**src/rtl/sher_vi_mem_sequencer_pkg.sv**
```systemverilog
// Shared types for the Sher-VI memory sequencer: FSM state encoding and op codes.
package sher_vi_mem_pkg;

  typedef enum logic [2:0] {
    ST_IDLE = 3'd0,
    ST_RD_A = 3'd1,
    ST_RD_B = 3'd2,
    ST_WR_D = 3'd3,
    ST_DONE = 3'd4
  } state_t;

  typedef enum logic [1:0] {
    OP_LOAD1 = 2'd0,
    OP_LOAD2 = 2'd1,
    OP_RMW   = 2'd2,
    OP_STORE = 2'd3
  } op_t;

  localparam int STALL_W = 8;

endpackage

```
**src/rtl/sher_vi_mem_sequencer_if.sv**
```systemverilog
// Single-port data memory bus between the sequencer (master) and the memory (slave).
interface sher_vi_mem_sequencer_if #(
  parameter int ADDR_W = 16,
  parameter int DATA_W = 32
);
  logic              mem_req;
  logic              mem_we;
  logic [ADDR_W-1:0] mem_addr;
  logic [DATA_W-1:0] mem_wdata;
  logic [DATA_W-1:0] mem_rdata;
  logic              mem_ready;

  modport master (
    output mem_req, mem_we, mem_addr, mem_wdata,
    input  mem_rdata, mem_ready
  );

  modport slave (
    input  mem_req, mem_we, mem_addr, mem_wdata,
    output mem_rdata, mem_ready
  );
endinterface

```
**src/rtl/sher_vi_mem_sequencer_sat_counter.sv**
```systemverilog
// Saturating up-counter with synchronous clear (priority) and count enable.
module sher_vi_sat_counter #(
  parameter int WIDTH = 8
) (
  input  logic             clk,
  input  logic             rst,
  input  logic             clr,
  input  logic             en,
  output logic [WIDTH-1:0] count
);
  logic [WIDTH-1:0] count_q, count_d;

  always_comb begin
    count_d = count_q;
    if (clr) begin
      count_d = {WIDTH{1'b0}};
    end else if (en && (count_q != {WIDTH{1'b1}})) begin
      count_d = count_q + WIDTH'(1);
    end else begin
      count_d = count_q;
    end
  end

  always_ff @(posedge clk or posedge rst) begin
    if (rst) count_q <= {WIDTH{1'b0}};
    else     count_q <= count_d;
  end

  assign count = count_q;
endmodule

```
**src/rtl/sher_vi_mem_sequencer.sv**
```systemverilog
// Sequences up to two operand reads and one result write on the shared data memory
// port for one Sher-VI instruction, absorbing wait states and pulsing done at the end.
module sher_vi_mem_sequencer
  import sher_vi_mem_pkg::*;
#(
  parameter int ADDR_W = 16,
  parameter int DATA_W = 32
) (
  input  logic                    CLK,
  input  logic                    Reset,
  input  logic                    start,
  input  logic [1:0]              op,
  input  logic [ADDR_W-1:0]       addr_a,
  input  logic [ADDR_W-1:0]       addr_b,
  input  logic [ADDR_W-1:0]       addr_d,
  input  logic [DATA_W-1:0]       wdata,
  sher_vi_mem_sequencer_if.master mem,
  output logic [DATA_W-1:0]       opa,
  output logic [DATA_W-1:0]       opb,
  output logic                    busy,
  output logic                    done,
  output logic [2:0]              current_state,
  output logic [STALL_W-1:0]      stall_cycles
);
  state_t            state_q, state_d;
  op_t               op_q, op_d;
  logic [ADDR_W-1:0] addr_a_q, addr_a_d, addr_b_q, addr_b_d, addr_d_q, addr_d_d;
  logic [DATA_W-1:0] opa_q, opa_d, opb_q, opb_d;
  logic              req_s, we_s, stall_clr_s;
  logic [ADDR_W-1:0] addr_s;
  logic [DATA_W-1:0] wdata_s;

  always_comb begin
    state_d     = state_q;
    op_d        = op_q;
    addr_a_d    = addr_a_q;
    addr_b_d    = addr_b_q;
    addr_d_d    = addr_d_q;
    opa_d       = opa_q;
    opb_d       = opb_q;
    stall_clr_s = 1'b0;
    req_s       = 1'b0;
    we_s        = 1'b0;
    addr_s      = {ADDR_W{1'b0}};
    wdata_s     = {DATA_W{1'b0}};
    case (state_q)
      ST_IDLE: begin
        if (start) begin
          op_d        = op_t'(op);
          addr_a_d    = addr_a;
          addr_b_d    = addr_b;
          addr_d_d    = addr_d;
          stall_clr_s = 1'b1;
          state_d     = (op_t'(op) == OP_STORE) ? ST_WR_D : ST_RD_A;
        end else begin
          state_d = ST_IDLE;
        end
      end
      ST_RD_A: begin
        req_s  = 1'b1;
        addr_s = addr_a_q;
        if (mem.mem_ready) begin
          opa_d   = mem.mem_rdata;
          state_d = (op_q == OP_LOAD1) ? ST_DONE : ST_RD_B;
        end else begin
          state_d = ST_RD_A;
        end
      end
      ST_RD_B: begin
        req_s  = 1'b1;
        addr_s = addr_b_q;
        if (mem.mem_ready) begin
          opb_d   = mem.mem_rdata;
          state_d = (op_q == OP_RMW) ? ST_WR_D : ST_DONE;
        end else begin
          state_d = ST_RD_B;
        end
      end
      ST_WR_D: begin
        req_s   = 1'b1;
        we_s    = 1'b1;
        addr_s  = addr_d_q;
        wdata_s = wdata;
        if (mem.mem_ready) begin
          state_d = ST_DONE;
        end else begin
          state_d = ST_WR_D;
        end
      end
      ST_DONE: state_d = ST_IDLE;
      // Encodings 5-7 recover to IDLE on the next edge.
      default: state_d = ST_IDLE;
    endcase
  end

  always_ff @(posedge CLK or posedge Reset) begin
    if (Reset) begin
      state_q  <= ST_IDLE;
      op_q     <= OP_LOAD1;
      addr_a_q <= {ADDR_W{1'b0}};
      addr_b_q <= {ADDR_W{1'b0}};
      addr_d_q <= {ADDR_W{1'b0}};
      opa_q    <= {DATA_W{1'b0}};
      opb_q    <= {DATA_W{1'b0}};
    end else begin
      state_q  <= state_d;
      op_q     <= op_d;
      addr_a_q <= addr_a_d;
      addr_b_q <= addr_b_d;
      addr_d_q <= addr_d_d;
      opa_q    <= opa_d;
      opb_q    <= opb_d;
    end
  end

  sher_vi_sat_counter #(.WIDTH(STALL_W)) u_stall_cnt (
    .clk   (CLK),
    .rst   (Reset),
    .clr   (stall_clr_s),
    .en    (req_s && !mem.mem_ready),
    .count (stall_cycles)
  );

  assign mem.mem_req   = req_s;
  assign mem.mem_we    = we_s;
  assign mem.mem_addr  = addr_s;
  assign mem.mem_wdata = wdata_s;
  assign opa           = opa_q;
  assign opb           = opb_q;
  assign busy          = (state_q != ST_IDLE);
  assign done          = (state_q == ST_DONE);
  assign current_state = state_q;
endmodule

```
**src/flat_wrapper.sv**
```systemverilog
// flat-port wrapper written by rule: the top's interface ports become plain ports
module sher_vi_mem_sequencer_flat import sher_vi_mem_pkg::*;
#(
  parameter int ADDR_W = 16,
  parameter int DATA_W = 32
)
  (CLK, Reset, start, op, addr_a, addr_b, addr_d, wdata, opa, opb, busy, done, current_state, stall_cycles, mem_mem_req, mem_mem_we, mem_mem_addr, mem_mem_wdata, mem_mem_rdata, mem_mem_ready);
  sher_vi_mem_sequencer_if #(.ADDR_W(ADDR_W), .DATA_W(DATA_W)) mem_i ();
  input  logic CLK;
  input  logic Reset;
  input  logic start;
  input  logic [1:0] op;
  input  logic [ADDR_W-1:0] addr_a;
  input  logic [ADDR_W-1:0] addr_b;
  input  logic [ADDR_W-1:0] addr_d;
  input  logic [DATA_W-1:0] wdata;
  output logic [DATA_W-1:0] opa;
  output logic [DATA_W-1:0] opb;
  output logic busy;
  output logic done;
  output logic [2:0] current_state;
  output logic [STALL_W-1:0] stall_cycles;
  output wire logic [$bits(mem_i.mem_req)-1:0] mem_mem_req;
  output wire logic [$bits(mem_i.mem_we)-1:0] mem_mem_we;
  output wire logic [$bits(mem_i.mem_addr)-1:0] mem_mem_addr;
  output wire logic [$bits(mem_i.mem_wdata)-1:0] mem_mem_wdata;
  input wire logic [$bits(mem_i.mem_rdata)-1:0] mem_mem_rdata;
  input wire logic [$bits(mem_i.mem_ready)-1:0] mem_mem_ready;
  assign mem_mem_req = mem_i.mem_req;
  assign mem_mem_we = mem_i.mem_we;
  assign mem_mem_addr = mem_i.mem_addr;
  assign mem_mem_wdata = mem_i.mem_wdata;
  assign mem_i.mem_rdata = mem_mem_rdata;
  assign mem_i.mem_ready = mem_mem_ready;
  sher_vi_mem_sequencer #(.ADDR_W(ADDR_W), .DATA_W(DATA_W)) u_core (.CLK(CLK), .Reset(Reset), .start(start), .op(op), .addr_a(addr_a), .addr_b(addr_b), .addr_d(addr_d), .wdata(wdata), .mem(mem_i), .opa(opa), .opb(opb), .busy(busy), .done(done), .current_state(current_state), .stall_cycles(stall_cycles));
endmodule
```
**config.mk**
```make
export PLATFORM = asap7
export DESIGN_NAME = sher_vi_mem_sequencer_flat
export DESIGN_NICKNAME = d
export VERILOG_FILES = /design/src/rtl/sher_vi_mem_sequencer_pkg.sv /design/src/rtl/sher_vi_mem_sequencer_if.sv /design/src/rtl/sher_vi_mem_sequencer_sat_counter.sv /design/src/rtl/sher_vi_mem_sequencer.sv /design/src/flat_wrapper.sv
export SDC_FILE = /design/constraint.sdc
export NUM_CORES = 1
export LEC_CHECK = 0
export ABC_CLOCK_PERIOD_IN_PS = 620
export BUFFER_PORTS_ARGS = -buffer_cell BUFx2_ASAP7_75t_R
export CAP_MARGIN = 5
export CORE_MARGIN = 1.5
export CORE_UTILIZATION = 56
export CORNER = BC
export DETAILED_ROUTE_END_ITERATION = 8
export HOLD_SLACK_MARGIN = 12.0
export MAX_ROUTING_LAYER = M5
export PLACE_DENSITY = 0.87
export SLEW_MARGIN = 20
export SYNTH_ARGS = -nofsm -noshare
export SYNTH_HDL_FRONTEND = slang
export SYNTH_SLANG_ARGS = --single-unit
export TNS_END_PERCENT = 10
```
**constraint.sdc**
```tcl
# times in ps, capacitances in fF
create_clock -name CLK -period 620 [get_ports CLK]
set_input_delay 124 -clock CLK [delete_from_list [all_inputs] [get_ports CLK]]
set_output_delay 124 -clock CLK [all_outputs]
set_load 3 [all_outputs]
```
== Word level (Yosys, flattened, before mapping) ==
Cells that the tools add are included.
Cells by class
  add/sub/neg operators: 1
  eq/ne operators: 7
  reduce and logical (&&, ||, !) cells: 11
  mux-type cells: 16
Operator list (count)
  one-hot mux 16 bit (3 select lines): 1
  two-way mux 32 bit: 1
  two-way mux 3 bit: 6
  two-way mux 8 bit: 2
  one-hot mux 3 bit (4 select lines): 1
  adder 8 x 1 -> 8 bit, second input constant: 1
  != test 8 bit, second input constant: 1
  == test 3 x 2 -> 1 bit, second input constant: 2
  AND reduction 2 bit: 3
  == test 2 bit, second input constant: 2
  two-way mux 1 bit: 4
  == test 3 x 1 -> 1 bit, second input constant: 1
  == test 3 bit, second input constant: 1
  logical NOT 3 bit: 1
  nonzero test 3 bit: 1
  OR reduction 3 bit: 1
  logical AND 1 bit: 2
  logical NOT 2 bit: 1
  two-way mux 2 bit: 1
  nonzero test 2 bit: 1
  logical NOT 1 bit: 1
Word-level totals
  flip-flop bits (word level): 125
  input port bits: 118
  word-level logic and storage cells: 43

== Depth between registers and ports, before layout ==
Gate-level depths: netlist of the first run.
  depth after elaboration: 7
  depth in mapped cells: 7
  depth with buffers taken out: 4

== Cells and area by module ==
Synthesis of the first run repeated with hierarchy kept, for this count alone.
Unflattened totals
  cell total of the unflattened synthesis: 622
  area total of the unflattened synthesis: 90.848 um2
By module, submodules not included
  sher_vi_mem_sequencer: area each 84.593 um2, cells each 576, times used 1, seq. area each 44.352 um2
  sher_vi_sat_counter: area each 6.255 um2, cells each 46, times used 1, seq. area each 3.033 um2

== Least setup slack after synthesis of the first run ==
OpenSTA, ideal clock, no wires.
  kind: reg2out
  start point: reg u_core.state_q[1], in the netlist u_core.current_state[1]
  end point: out mem_mem_wdata[22]
  data required time: 496.0 ps
  setup slack: 326.6 ps
  stages on the path, launching flop included: 6
  arrival time: 169.4 ps
  cells stage by stage: DFFASRHQNx1 INVx1 BUFx3 AND3x1 BUFx3 AND2x2
Between the ends
  longest elaborated chain between the ends: 2
RTL lines
  start: declaration: line sher_vi_mem_sequencer.sv:25  | state_t state_q, state_d;
  start signal: assignment: line sher_vi_mem_sequencer.sv:106  | state_q <= state_d;
  == test 3 x 2 -> 1 bit: line sher_vi_mem_sequencer.sv:46  | case (state_q)
  two-way mux 32 bit: line sher_vi_mem_sequencer.sv:46
  end: declaration: line flat_wrapper.sv:26  | output wire logic [$bits(mem_i.mem_wdata)-1:0] mem_mem_wdata;
No other way between the ends.

== Worst setup path after layout of the first run ==
  start point: reg u_core.state_q[1], in the netlist u_core.current_state[1]
  end point: out mem_mem_addr[13]
Between the ends
  longest elaborated chain between the ends: 2
  elaborated cells between the ends (all ways): 4
  classes of those cells: 3 x eq/ne; 1 x mux
RTL lines
  == test 3 x 2 -> 1 bit or == test 3 x 1 -> 1 bit (tied branches): line sher_vi_mem_sequencer.sv:46
  one-hot mux 16 bit (3 select lines) (*): line sher_vi_mem_sequencer.sv:46
  end: declaration: line flat_wrapper.sv:25  | output wire logic [$bits(mem_i.mem_addr)-1:0] mem_mem_addr;
Mark *: on every way between the ends. The rest lies on a longest branch, timed or not.

==> run_results.csv, run 1 <==
group,metric,value,unit
setup_path,critPathSlowestCell,"NAND2x1",
power_and_ir_drop,comb_power_share,0.491,
setup_path,critical_path_class,"flip-flop to primary output",
sta,rsz0062_at_grt,"false",
power_and_ir_drop,powerDensity,15840,mW/mm2
place,post-place-cells,1058,
detailed_routing,antenna_left,0,
synth,syn_avg_cell_area,0.1468,um2
grt,grt_pass1_wl,3302,um
finish,regArea,47.39,um2
grt,grt_max_degree,71,
setup_path,cp.required,496,ps
sta,setup_viol,0,
flow_run,cap_violations,0,
setup_path,cp.arrival,353,ps
clock_network,cts.clk_slew.worst_paths,11,ps
synth,postSynthCellCount,630,
clock_network,insertion_delay,61,ps
synth,syn_area,92.48,um2
power_and_ir_drop,p_leak,62.94,nW
sta,fin_tns_setup,0,ps
die,die_width,15.85,um
clock_network,cts_buffers,17,
setup_path,crit_buf_inv,3,
detailed_routing,vias,6989,
sta,post-route-min-period,477.2,ps
setup_path,crit_family,"simple AND/OR/NAND/NOR gates",
detailed_routing,drc,0,
synth,ys_types,33,
power_and_ir_drop,p_clk_frac,0.171,
die,io_pins,245,
clock_network,htreeDepth,4,
setup_path,slowest_delay,96,ps
clock_network,cts_setup_buffers,0,
power_and_ir_drop,internal_power,0.001194,W
finish,area_growth,30.19,%
setup_path,cp-start-kind,"flip-flop",
setup_path,crit_chain,"BUFx3, INVx1, NAND2x1, OAI22x1, AND2x2, BUFx2",
synth,yosys_register_bits,125,
finish,antennaDiodeCount,0,
synth,ys_seq_area_frac,0.5124,
sta,postLayoutSetupSlackWorst,142.8,ps
setup_path,crit_fanout,24,
die,start_util,0.5694,
finish,fill_cells,817,
sta,clock_skew,4.361,ps
power_and_ir_drop,switching_share,0.3740,
detailed_routing,routed_wl,2138,um
clock_network,hold_buffers,0,
power_and_ir_drop,netSwitchingPower,0.0007135,W
finish,multiInputGateArea,37.12,um2
die,std_cell_rows,47,
place,hpwlAfterDp,1630,um
place,io_buffers,244,
finish,instances_no_fill,1090,
die,die_height,15.85,um
power_and_ir_drop,pwr-share-seq,0.337,
die,fp.coreArea,162.4,um2
grt,grt-ovfl-total,0,
detailed_routing,dr.pass1.iters,4,
clock_network,cts_buffer_depth,2,
finish,final_nets,1101,
sta,fmax,2096,MHz
detailed_routing,first_iter_violations,140,
sta,fin_crit_sh,0.7697,
grt,grtUsageTotal,0.1344,
finish,drive_above_1_share,0.4869,
power_and_ir_drop,power.total,0.001908,W
sta,slew_headroom,0.2299,
place,place_ws,215.6,ps
clock_network,cts.sinks,125,
sta,hold_violations,0,
detailed_routing,post_drt_via_cell_ratio,6.412,
detailed_routing,wl_per_cell,1.961,um
setup_path,cp-end-kind,"primary output",
die,die-area,251.2,um2
clock_network,cts-resized-gates,0,
synth,synth_warnings,1,
power_and_ir_drop,peakVddDrop,3937,uV
place,gp_congestion,0.6171,
status,status,"finished, final reports clean",
grt,first_global_vias,6498,
sta,slew_violations,0,
sta,worst_slew_pin_slew,246.4,ps
clock_network,cts-root-buf,"BUFx4",
clock_network,cts_tree,"done",
min_path,hp-class,"flip-flop to flip-flop",
## power by group through the flow
| stage | combinational [W] | clock, W | sequential, W |
|---|---|---|---|
| floorplan | 0.000766 | 0 | 0.000625 |
| global placement | 0.000927 | 0 | 0.000648 |
| detailed placement | 0.000936 | 0 | 0.000648 |
| CTS | 0.000941 | 0.000328 | 0.000643 |
| global route | 0.000978 | 0.000339 | 0.000651 |
| finish | 0.000937 | 0.000327 | 0.000643 |
## cell usage after synthesis, drive strengths merged
cell type  number  share of area
INV            82          0.039
AND4            2         0.0022
AO221           2         0.0032
TIEHI           1        0.00047
AO21           23          0.022
AND3            5         0.0060
AO22            1         0.0016
DFFASRHQN     125           0.51
OAI21           2         0.0025
OA211           5         0.0063
XNOR2           1         0.0017
AO32            1         0.0013
NOR2            5         0.0047
OAI22          16          0.025
NAND2         116           0.11
OR2             3         0.0028
AND5            2         0.0025
BUF            40          0.047
AND2           68          0.065
OR5             1         0.0013
OA21          117           0.13
OA31            1         0.0024
AOI21           1         0.0013
OR3             7         0.0066
OR4             3         0.0033
## registers in the layout, indices dropped and copies added (netlist names)
register	count
u_core.addr_b_q	16
u_core.opb	32
u_core.u_stall_cnt.count	8
u_core.addr_a_q	16
u_core.current_state	3
u_core.addr_d_q	16
u_core.opa	32
u_core.op_q	2
## cells by family (layout without fill, tap and decap cells)
group / after synthesis / count (layout) / share of synthesized area
flops: 125 / 125 / 0.5124
compound gates: 169 / 169 / 0.1945
xor+xnor: 1 / 1 / 0.001734
other cells: 1 / 125 / 0.0004730
simple gates: 212 / 212 / 0.2042
buf+inv: 122 / 364 / 0.08671
## metrics by stage
step	util	cell area (um2)	hold WS [ps]
after floorplan	-	97.90	39.70
after global placement	0.7052	114.5	42.47
after detailed placement	0.7091	115.2	42.66
after CTS	0.7414	120.4	42.85
after global routing	0.7414	120.4	43.84
final	0.7414	120.4	42.35
## worst register-to-register path: cells and delay by family, from the launching register on
family,cells,stage delay (ps)
buffers and inverters,1,85
and+or+nand+nor,2,134
DFF,1,95
AOI/OAI and AO/OA,1,36
## per-layer routing
metal / vias to the layer above / wire (um) / GRT usage
M6: 0 / 0 / -
M4: 195 / 258 / 0.04325
M2: 3624 / 725 / 0.2259
M3: 582 / 932 / 0.1853
M5: 0 / 222 / 0.05894
M1: 2588 / - / -
M7: - / 0 / -
## final timing paths
check	start	endpoint	slack [ps]	cells past startpoint
min reg2reg	u_core.u_stall_cnt.count[7]	u_core.u_stall_cnt.count[7]	42	1
min in group asynchronous	Reset	u_core.addr_a_q[1]	68	2
min	u_core.u_stall_cnt.count[7]	u_core.u_stall_cnt.count[7]	42	1
max in group asynchronous	Reset	u_core.opa[28]	416	5
max	u_core.current_state[1]	mem_mem_addr[13]	143	6
max reg2reg	u_core.current_state[0]	u_core.addr_b_q[14]	258	4
## layout by cell type, fill, tap and decap left out, types with 2 or more instances in the layout
master and count:
INVx1 79, OR4x1 2, AO21x1 23, BUFx2 245
AO221x1 2, AND5x1 2, INVx4 4, BUFx16f 2
AND4x1 2, TIEHIx1 125, AND2x2 67, AND3x1 4
BUFx10 16, BUFx8 2, INVx5 4, OAI21x1 2
BUFx3 4, OA21x2 117, NAND2x1 115, OR2x2 3
OA211x2 5, OR3x1 6, NOR2x1 5, OAI22x1 16
DFFASRHQNx1 125, INVx3 4
## layout make-up
class,count,share of cell area
flip-flops and latches,125,0.3936
multi-input cells,382,0.3083
repair buffers,250,0.1560
tie cells,125,0.04541
clock buffers,21,0.03342
inverters,82,0.03052
well taps,94,0.02277
clock inverters,11,0.01005
No activity file was read; power rests on OpenSTA's default activity.
==> run 2: changes to the inputs <==
Settings changed: ABC_AREA set to 1, ABC_CLOCK_PERIOD_IN_PS 620 to 430, CORE_UTILIZATION 56 to 47, PLACE_DENSITY 0.87 to 0.79.
Clock period 620 ps to 430 ps, I/O delays scaled along.
==> run_results.csv, run 2 <==
group,metric,value,unit
place,hpwlAfterDp,1624,um
power_and_ir_drop,powerDensity,22090,mW/mm2
grt,grt_max_degree,98,
detailed_routing,drc,0,
die,die-area,281.8,um2
clock_network,cts_setup_buffers,0,
sta,fmax,2600,MHz
setup_path,crit_family,"simple AND/OR/NAND/NOR gates",
die,fp.coreArea,185.9,um2
finish,drive_above_1_share,0.3423,
grt,first_global_vias,6226,
detailed_routing,antenna_left,0,
setup_path,cp-start-kind,"flip-flop",
power_and_ir_drop,internal_power,0.001561,W
clock_network,cts-root-buf,"BUFx4",
setup_path,reg2reg_slack,101,ps
detailed_routing,dr.pass1.iters,3,
synth,synthXorXnorAreaFrac,0.007180,
clock_network,insertion_delay,61,ps
flow_run,cap_violations,0,
grt,grtUsageTotal,0.1173,
power_and_ir_drop,p_clk_frac,0.180,
grt,grt-ovfl-total,0,
status,status,"finished, final reports clean",
synth,postSynthCellCount,596,
clock_network,htreeDepth,4,
setup_path,cp.required,344,ps
detailed_routing,first_iter_violations,198,
setup_path,crit_buf_inv,1,
synth,syn_area,89.35,um2
finish,layout_commonest_cell,"BUFx2",
synth,syn_avg_cell_area,0.1499,um2
place,gp_congestion,0.6131,
synth,synth_flop_cell,"DFFASRHQNx1",
die,die_height,16.79,um
detailed_routing,post_drt_via_cell_ratio,6.118,
detailed_routing,wl_m3,893,um
sta,hold_violations,0,
power_and_ir_drop,pwr-share-seq,0.352,
sta,clock_skew,3.227,ps
sta,setup_viol,0,
die,std_cell_rows,50,
sta,post-route-min-period,384.6,ps
sta,fin_tns_setup,0,ps
synth,synth_warnings,1,
power_and_ir_drop,netSwitchingPower,0.001034,W
setup_path,crit_chain,"NOR2x2, NAND2x2, OA22x2, OAI21x1, BUFx2",
clock_network,cts-resized-gates,0,
finish,final_cell_mix,"BUFx2 (244), NOR2x1 (125), DFFASRHQNx1 (125), TIEHIx1 (125), AO21x1 (100)",
finish,final_nets,1072,
die,io_pins,245,
clock_network,cts_buffers,17,
detailed_routing,wl_per_cell,1.965,um
setup_path,cp-end-kind,"primary output",
clock_network,cts_tree,"done",
die,die_width,16.79,um
setup_path,crit_fanout,35,
grt,grt_pass1_wl,3274,um
clock_network,cts.clk_slew.worst_paths,11,ps
sta,fin_crit_sh,0.8943,
setup_path,cp.arrival,299,ps
synth,synth_fa_ha_area_frac,0,
synth,synth_top_area_share,0.5304,
setup_path,critical_path_class,"flip-flop to primary output",
setup_path,slowest_delay,66,ps
clock_network,cts.sinks,125,
detailed_routing,highest-signal-layer,"M5",
power_and_ir_drop,comb_power_share,0.469,
synth,ys_types,30,
synth,synthTopCellsByArea,"DFFASRHQNx1 (53%), NOR2x1 (12%), AO21x1 (9.8%)",
synth,synth_compound_area_frac,0.1883,
detailed_routing,m4_length,286,um
power_and_ir_drop,power.total,0.002595,W
detailed_routing,vias,6528,
detailed_routing,m2_length,772,um
synth,yosys_register_bits,125,
die,start_util,0.4806,
sta,rsz0062_at_grt,"false",
setup_path,critPathSlowestCell,"DFFASRHQNx1",
synth,ys_async_sr_fraction,1.000,
power_and_ir_drop,switching_share,0.3984,
power_and_ir_drop,peakVddDrop,6408,uV
sta,worst_slew_pin_slew,177.3,ps
clock_network,hold_buffers,0,
synth,synth_comb_area_leader,"compound AO/OA/AOI/OAI gates",
place,io_buffers,244,
sta,slew_headroom,0.4460,
synth,synth_top_cells_by_count,"DFFASRHQNx1 (125), NOR2x1 (125), AO21x1 (100), INVx1 (81), AND3x1 (36)",
sta,slew_violations,0,
min_path,hp-class,"input pin to async pin",
synth,ys_seq_area_frac,0.5304,
sta,hold_slack,34.77,ps
clock_network,cts_buffer_depth,2,
finish,area_growth,31.51,%
power_and_ir_drop,p_leak,53.63,nW
synth,synthSimpleGateAreaFrac,0.1867,
detailed_routing,routed_wl,2097,um
finish,antennaDiodeCount,0,
synth,synth_top_area_cell,"DFFASRHQNx1",
run 2: final cells by class:
| cell class | count | area [um2] |
|---|---|---|
| clock inverters | 12 | 1.021 |
| fillers | 980 | 68.39 |
| clock buffers | 20 | 3.951 |
| repair buffers | 249 | 18.87 |
| inverters | 83 | 3.747 |
| flip-flops and latches | 125 | 47.39 |
| tie cells | 125 | 5.468 |
| multi-input cells | 353 | 34.15 |
| well taps | 100 | 2.916 |
run 2: layer usage:
metal  global-route usage  vias to the layer above
M1                      -                     2503
M2                 0.2083                     3368
M3                 0.1531                      516
M4                0.04542                      141
M5                0.04251                        0
M6                      -                        0
M7                      -                        -
run 2: cells by family after synthesis:
kind of cell    after synthesis
xor+xnor                      4
buf+inv                     117
flops                       125
other cells                   1
compound gates              165
simple gates                184
run 2: final timing paths:
kind / from / endpoint / cells after the start
worst max-delay path: u_core.current_state[0] / mem_mem_addr[13] / 5
worst min-delay path: Reset / u_core.addr_a_q[7] / 2
worst max register to register: u_core.current_state[0] / u_core.opa[8] / 6
worst min register to register: u_core.u_stall_cnt.count[1] / u_core.u_stall_cnt.count[1] / 1
max in group asynchronous: Reset / u_core.opa[2] / 3
min in group CLK: addr_a[14] / u_core.addr_a_q[14] / 2
run 2: power groups by stage:
stage	Combinational [W]	Clock (W)	Sequential, W
detailed placement	0.00122	0	0.000919
global placement	0.00120	0	0.000923
CTS	0.00122	0.000472	0.000913
finish	0.00122	0.000466	0.000913
floorplan	0.000985	0	0.000899
global route	0.00128	0.000488	0.000925
run 2: through the flow:
step,area (um2),util,instances,worst slack (ps)
4_1_cts,117.5,0.6321,1067,44.28
2_1_floorplan,94.77,-,720,111.8
3_3_place_gp,111.9,0.6019,1033,113.3
3_5_place_dp,112.5,0.6053,1035,109.7
5_1_grt,117.5,0.6321,1067,32.03
6_report,117.5,0.6321,1067,45.44
==> run 3: changes to the inputs <==
Settings changed: CORE_UTILIZATION 47 to 49, SYNTH_HIERARCHICAL set to 1, SYNTH_MINIMUM_KEEP_SIZE set to 0.
==> run_results.csv, run 3 <==
group,metric,value,unit
detailed_routing,dr.pass1.iters,6,
place,gp_congestion,0.5902,
die,fp.coreArea,222.9,um2
sta,hold_slack,32.17,ps
min_path,min_path_cells,3,
die,io_pins,245,
setup_path,r2r-end,"u_core/opa[28]",
synth,synth_warnings,34,
sta,worst_slew_pin_slew,325.4,ps
die,die-area,326.1,um2
setup_path,cp-end-kind,"primary output",
finish,multiInputGateArea,51.10,um2
min_path,whs_endpoint,"u_core/addr_a_q[6]",
detailed_routing,post_drt_via_cell_ratio,6.201,
setup_path,slowest_delay,83,ps
sta,clock_skew,5.114,ps
sta,fin_crit_sh,0.9213,
clock_network,cts-resized-gates,0,
setup_path,cp.required,344,ps
finish,antennaDiodeCount,0,
setup_path,critPathSlowestCell,"DFFASRHQNx1",
setup_path,startpoint,"u_core/current_state[2]",
grt,grt_max_degree,118,
setup_path,crit_fanout,29,
synth,synthTopCellsByArea,"DFFASRHQNx1 (43%), OAI21x1 (12%), NAND2x1 (11%)",
sta,fin_tns_setup,0,ps
place,io_buffers,244,
finish,area_growth,25.82,%
grt,first_global_vias,7495,
clock_network,insertion_delay,62,ps
sta,slew_violations,13,
min_path,hp-class,"input pin to flip-flop",
synth,synth_top_area_share,0.4265,
synth,ys_types,23,
place,hpwlAfterDp,1884,um
clock_network,cts.clk_slew.worst_paths,13,ps
sta,hold_violations,0,
setup_path,path_common_cell,"NAND3x1",
detailed_routing,routed_wl,2531,um
power_and_ir_drop,p_leak,64.13,nW
status,status,"finished, violations left",
die,std_cell_rows,55,
die,die_height,18.06,um
setup_path,crit_buf_inv,3,
clock_network,cts_tree,"done",
sta,rsz0062_at_grt,"false",
sta,fmax,2524,MHz
clock_network,hold_buffers,0,
synth,yosys_register_bits,125,
clock_network,cts.sinks,125,
power_and_ir_drop,power.total,0.002750,W
grt,grt-ovfl-total,0,
setup_path,reg2reg_slack,136,ps
clock_network,cts_setup_buffers,0,
power_and_ir_drop,peakVddDrop,5335,uV
clock_network,cts_buffer_depth,2,
finish,regArea,47.39,um2
finish,final_cell_mix,"BUFx2 (244), INVx1 (178), NAND2x1 (144)",
die,start_util,0.4984,
synth,synth_flop_cell,"DFFASRHQNx1",
status,failed_checks,"slew limit",
die,die_width,18.06,um
finish,layout_commonest_cell,"BUFx2",
clock_network,htreeDepth,4,
flow_run,cap_violations,0,
place,place_ws,110.0,ps
clock_network,cts-root-buf,"BUFx4",
synth,ys_seq_area_frac,0.4265,
setup_path,critical_path_class,"flip-flop to primary output",
detailed_routing,first_iter_violations,208,
setup_path,crit_chain,"INVx3, NOR2x2, BUFx6f, NAND3x1, NAND3x1, BUFx2",
finish,fill_cells,1253,
synth,syn_avg_cell_area,0.1347,um2
setup_path,crit_family,"flip-flops",
sta,setup_viol,0,
power_and_ir_drop,powerDensity,19670,mW/mm2
synth,synth_top_cells_by_count,"INVx1 (180), NAND2x1 (145), DFFASRHQNx1 (125), OAI21x1 (113), NOR2x1 (49)",
grt,grtUsageTotal,0.1222,
setup_path,r2r_start,"u_core/current_state[2]",
setup_path,rr_worst_depth,5,
detailed_routing,wl_per_cell,1.954,um
synth,syn_area,111.1,um2
sta,slew_headroom,-0.01703,
setup_path,cp-start-kind,"flip-flop",
synth,synth_most_common_cell,"INVx1",
synth,ys_async_sr_fraction,1.000,
setup_path,cp.arrival,310,ps
min_path,hp-start,"addr_a[6]",
detailed_routing,antenna_left,0,
finish,final_util,0.6271,
synth,postSynthCellCount,825,
detailed_routing,drc,0,
detailed_routing,vias,8030,
finish,final_nets,1290,
synth,synth_top_area_cell,"DFFASRHQNx1",
finish,drive_above_1_share,0.2616,
sta,postLayoutSetupSlackWorst,33.82,ps
sta,post-route-min-period,396.2,ps
grt,grt_pass1_wl,3911,um
clock_network,cts_buffers,17,
[run 3: layout make-up]
type,count,share of cell area
clock buffers,19,0.02743
clock inverters,13,0.01220
inverters,186,0.05955
multi-input cells,463,0.3655
flip-flops and latches,125,0.3389
well taps,110,0.02294
tie cells,125,0.03911
repair buffers,254,0.1343
[run 3: worst register-to-register path: stages (launching register included)]
cell         delay, ps
DFFASRHQNx1         83
NAND2x2             28
NOR2x2              35
NAND2x2             75
NAND2x1             43
NAND2x1             16
[run 3: cells by family after synthesis]
| logic type | after synthesis | synth area share |
|---|---|---|
| simple gates | 313 | 0.3015 |
| buf+inv | 235 | 0.1134 |
| compound gates | 149 | 0.1564 |
| flops | 125 | 0.4265 |
| other cells | 2 | 0.0007873 |
| xor+xnor | 1 | 0.001443 |
[run 3: per-layer routing]
| metal | routed length (um) | share of wire | GRT usage |
|---|---|---|---|
| M2 | 954 | 0.38 | 0.2206 |
| M3 | 1173 | 0.46 | 0.1734 |
| M4 | 256 | 0.10 | 0.03397 |
| M5 | 146 | 0.058 | 0.03551 |
| M6 | 0 | 0 | - |
| M7 | 0 | 0 | - |
[run 3: per-stage QoR]
step | std cells | cell area, um2
finish | 1295 | 139.8
global route | 1295 | 139.8
CTS | 1295 | 139.8
detailed placement | 1263 | 134.3
global placement | 1263 | 134.3
floorplan | 948 | 116.5
[run 3: how the worst max path moves through the flow]
stage / endpoint / slack, ps / cells past startpoint
after global routing: mem_mem_addr[6] / 23 / 6
after global placement: mem_mem_addr[6] / 111 / 6
after CTS: mem_mem_addr[6] / 45 / 6
after floorplan: u_core/addr_a_q[0] / 127 / 1
final: mem_mem_addr[13] / 34 / 6
after detailed placement: mem_mem_addr[6] / 110 / 6
[run 3: power by group]
| part | switching, W | internal [W] | leakage, nW | total [W] |
|---|---|---|---|---|
| Combinational | 0.000970 | 0.000482 | 45.1 | 0.00145 |
| Sequential | 0.0000830 | 0.000729 | 14.4 | 0.000812 |
| Clock | 0.000214 | 0.000273 | 4.66 | 0.000486 |
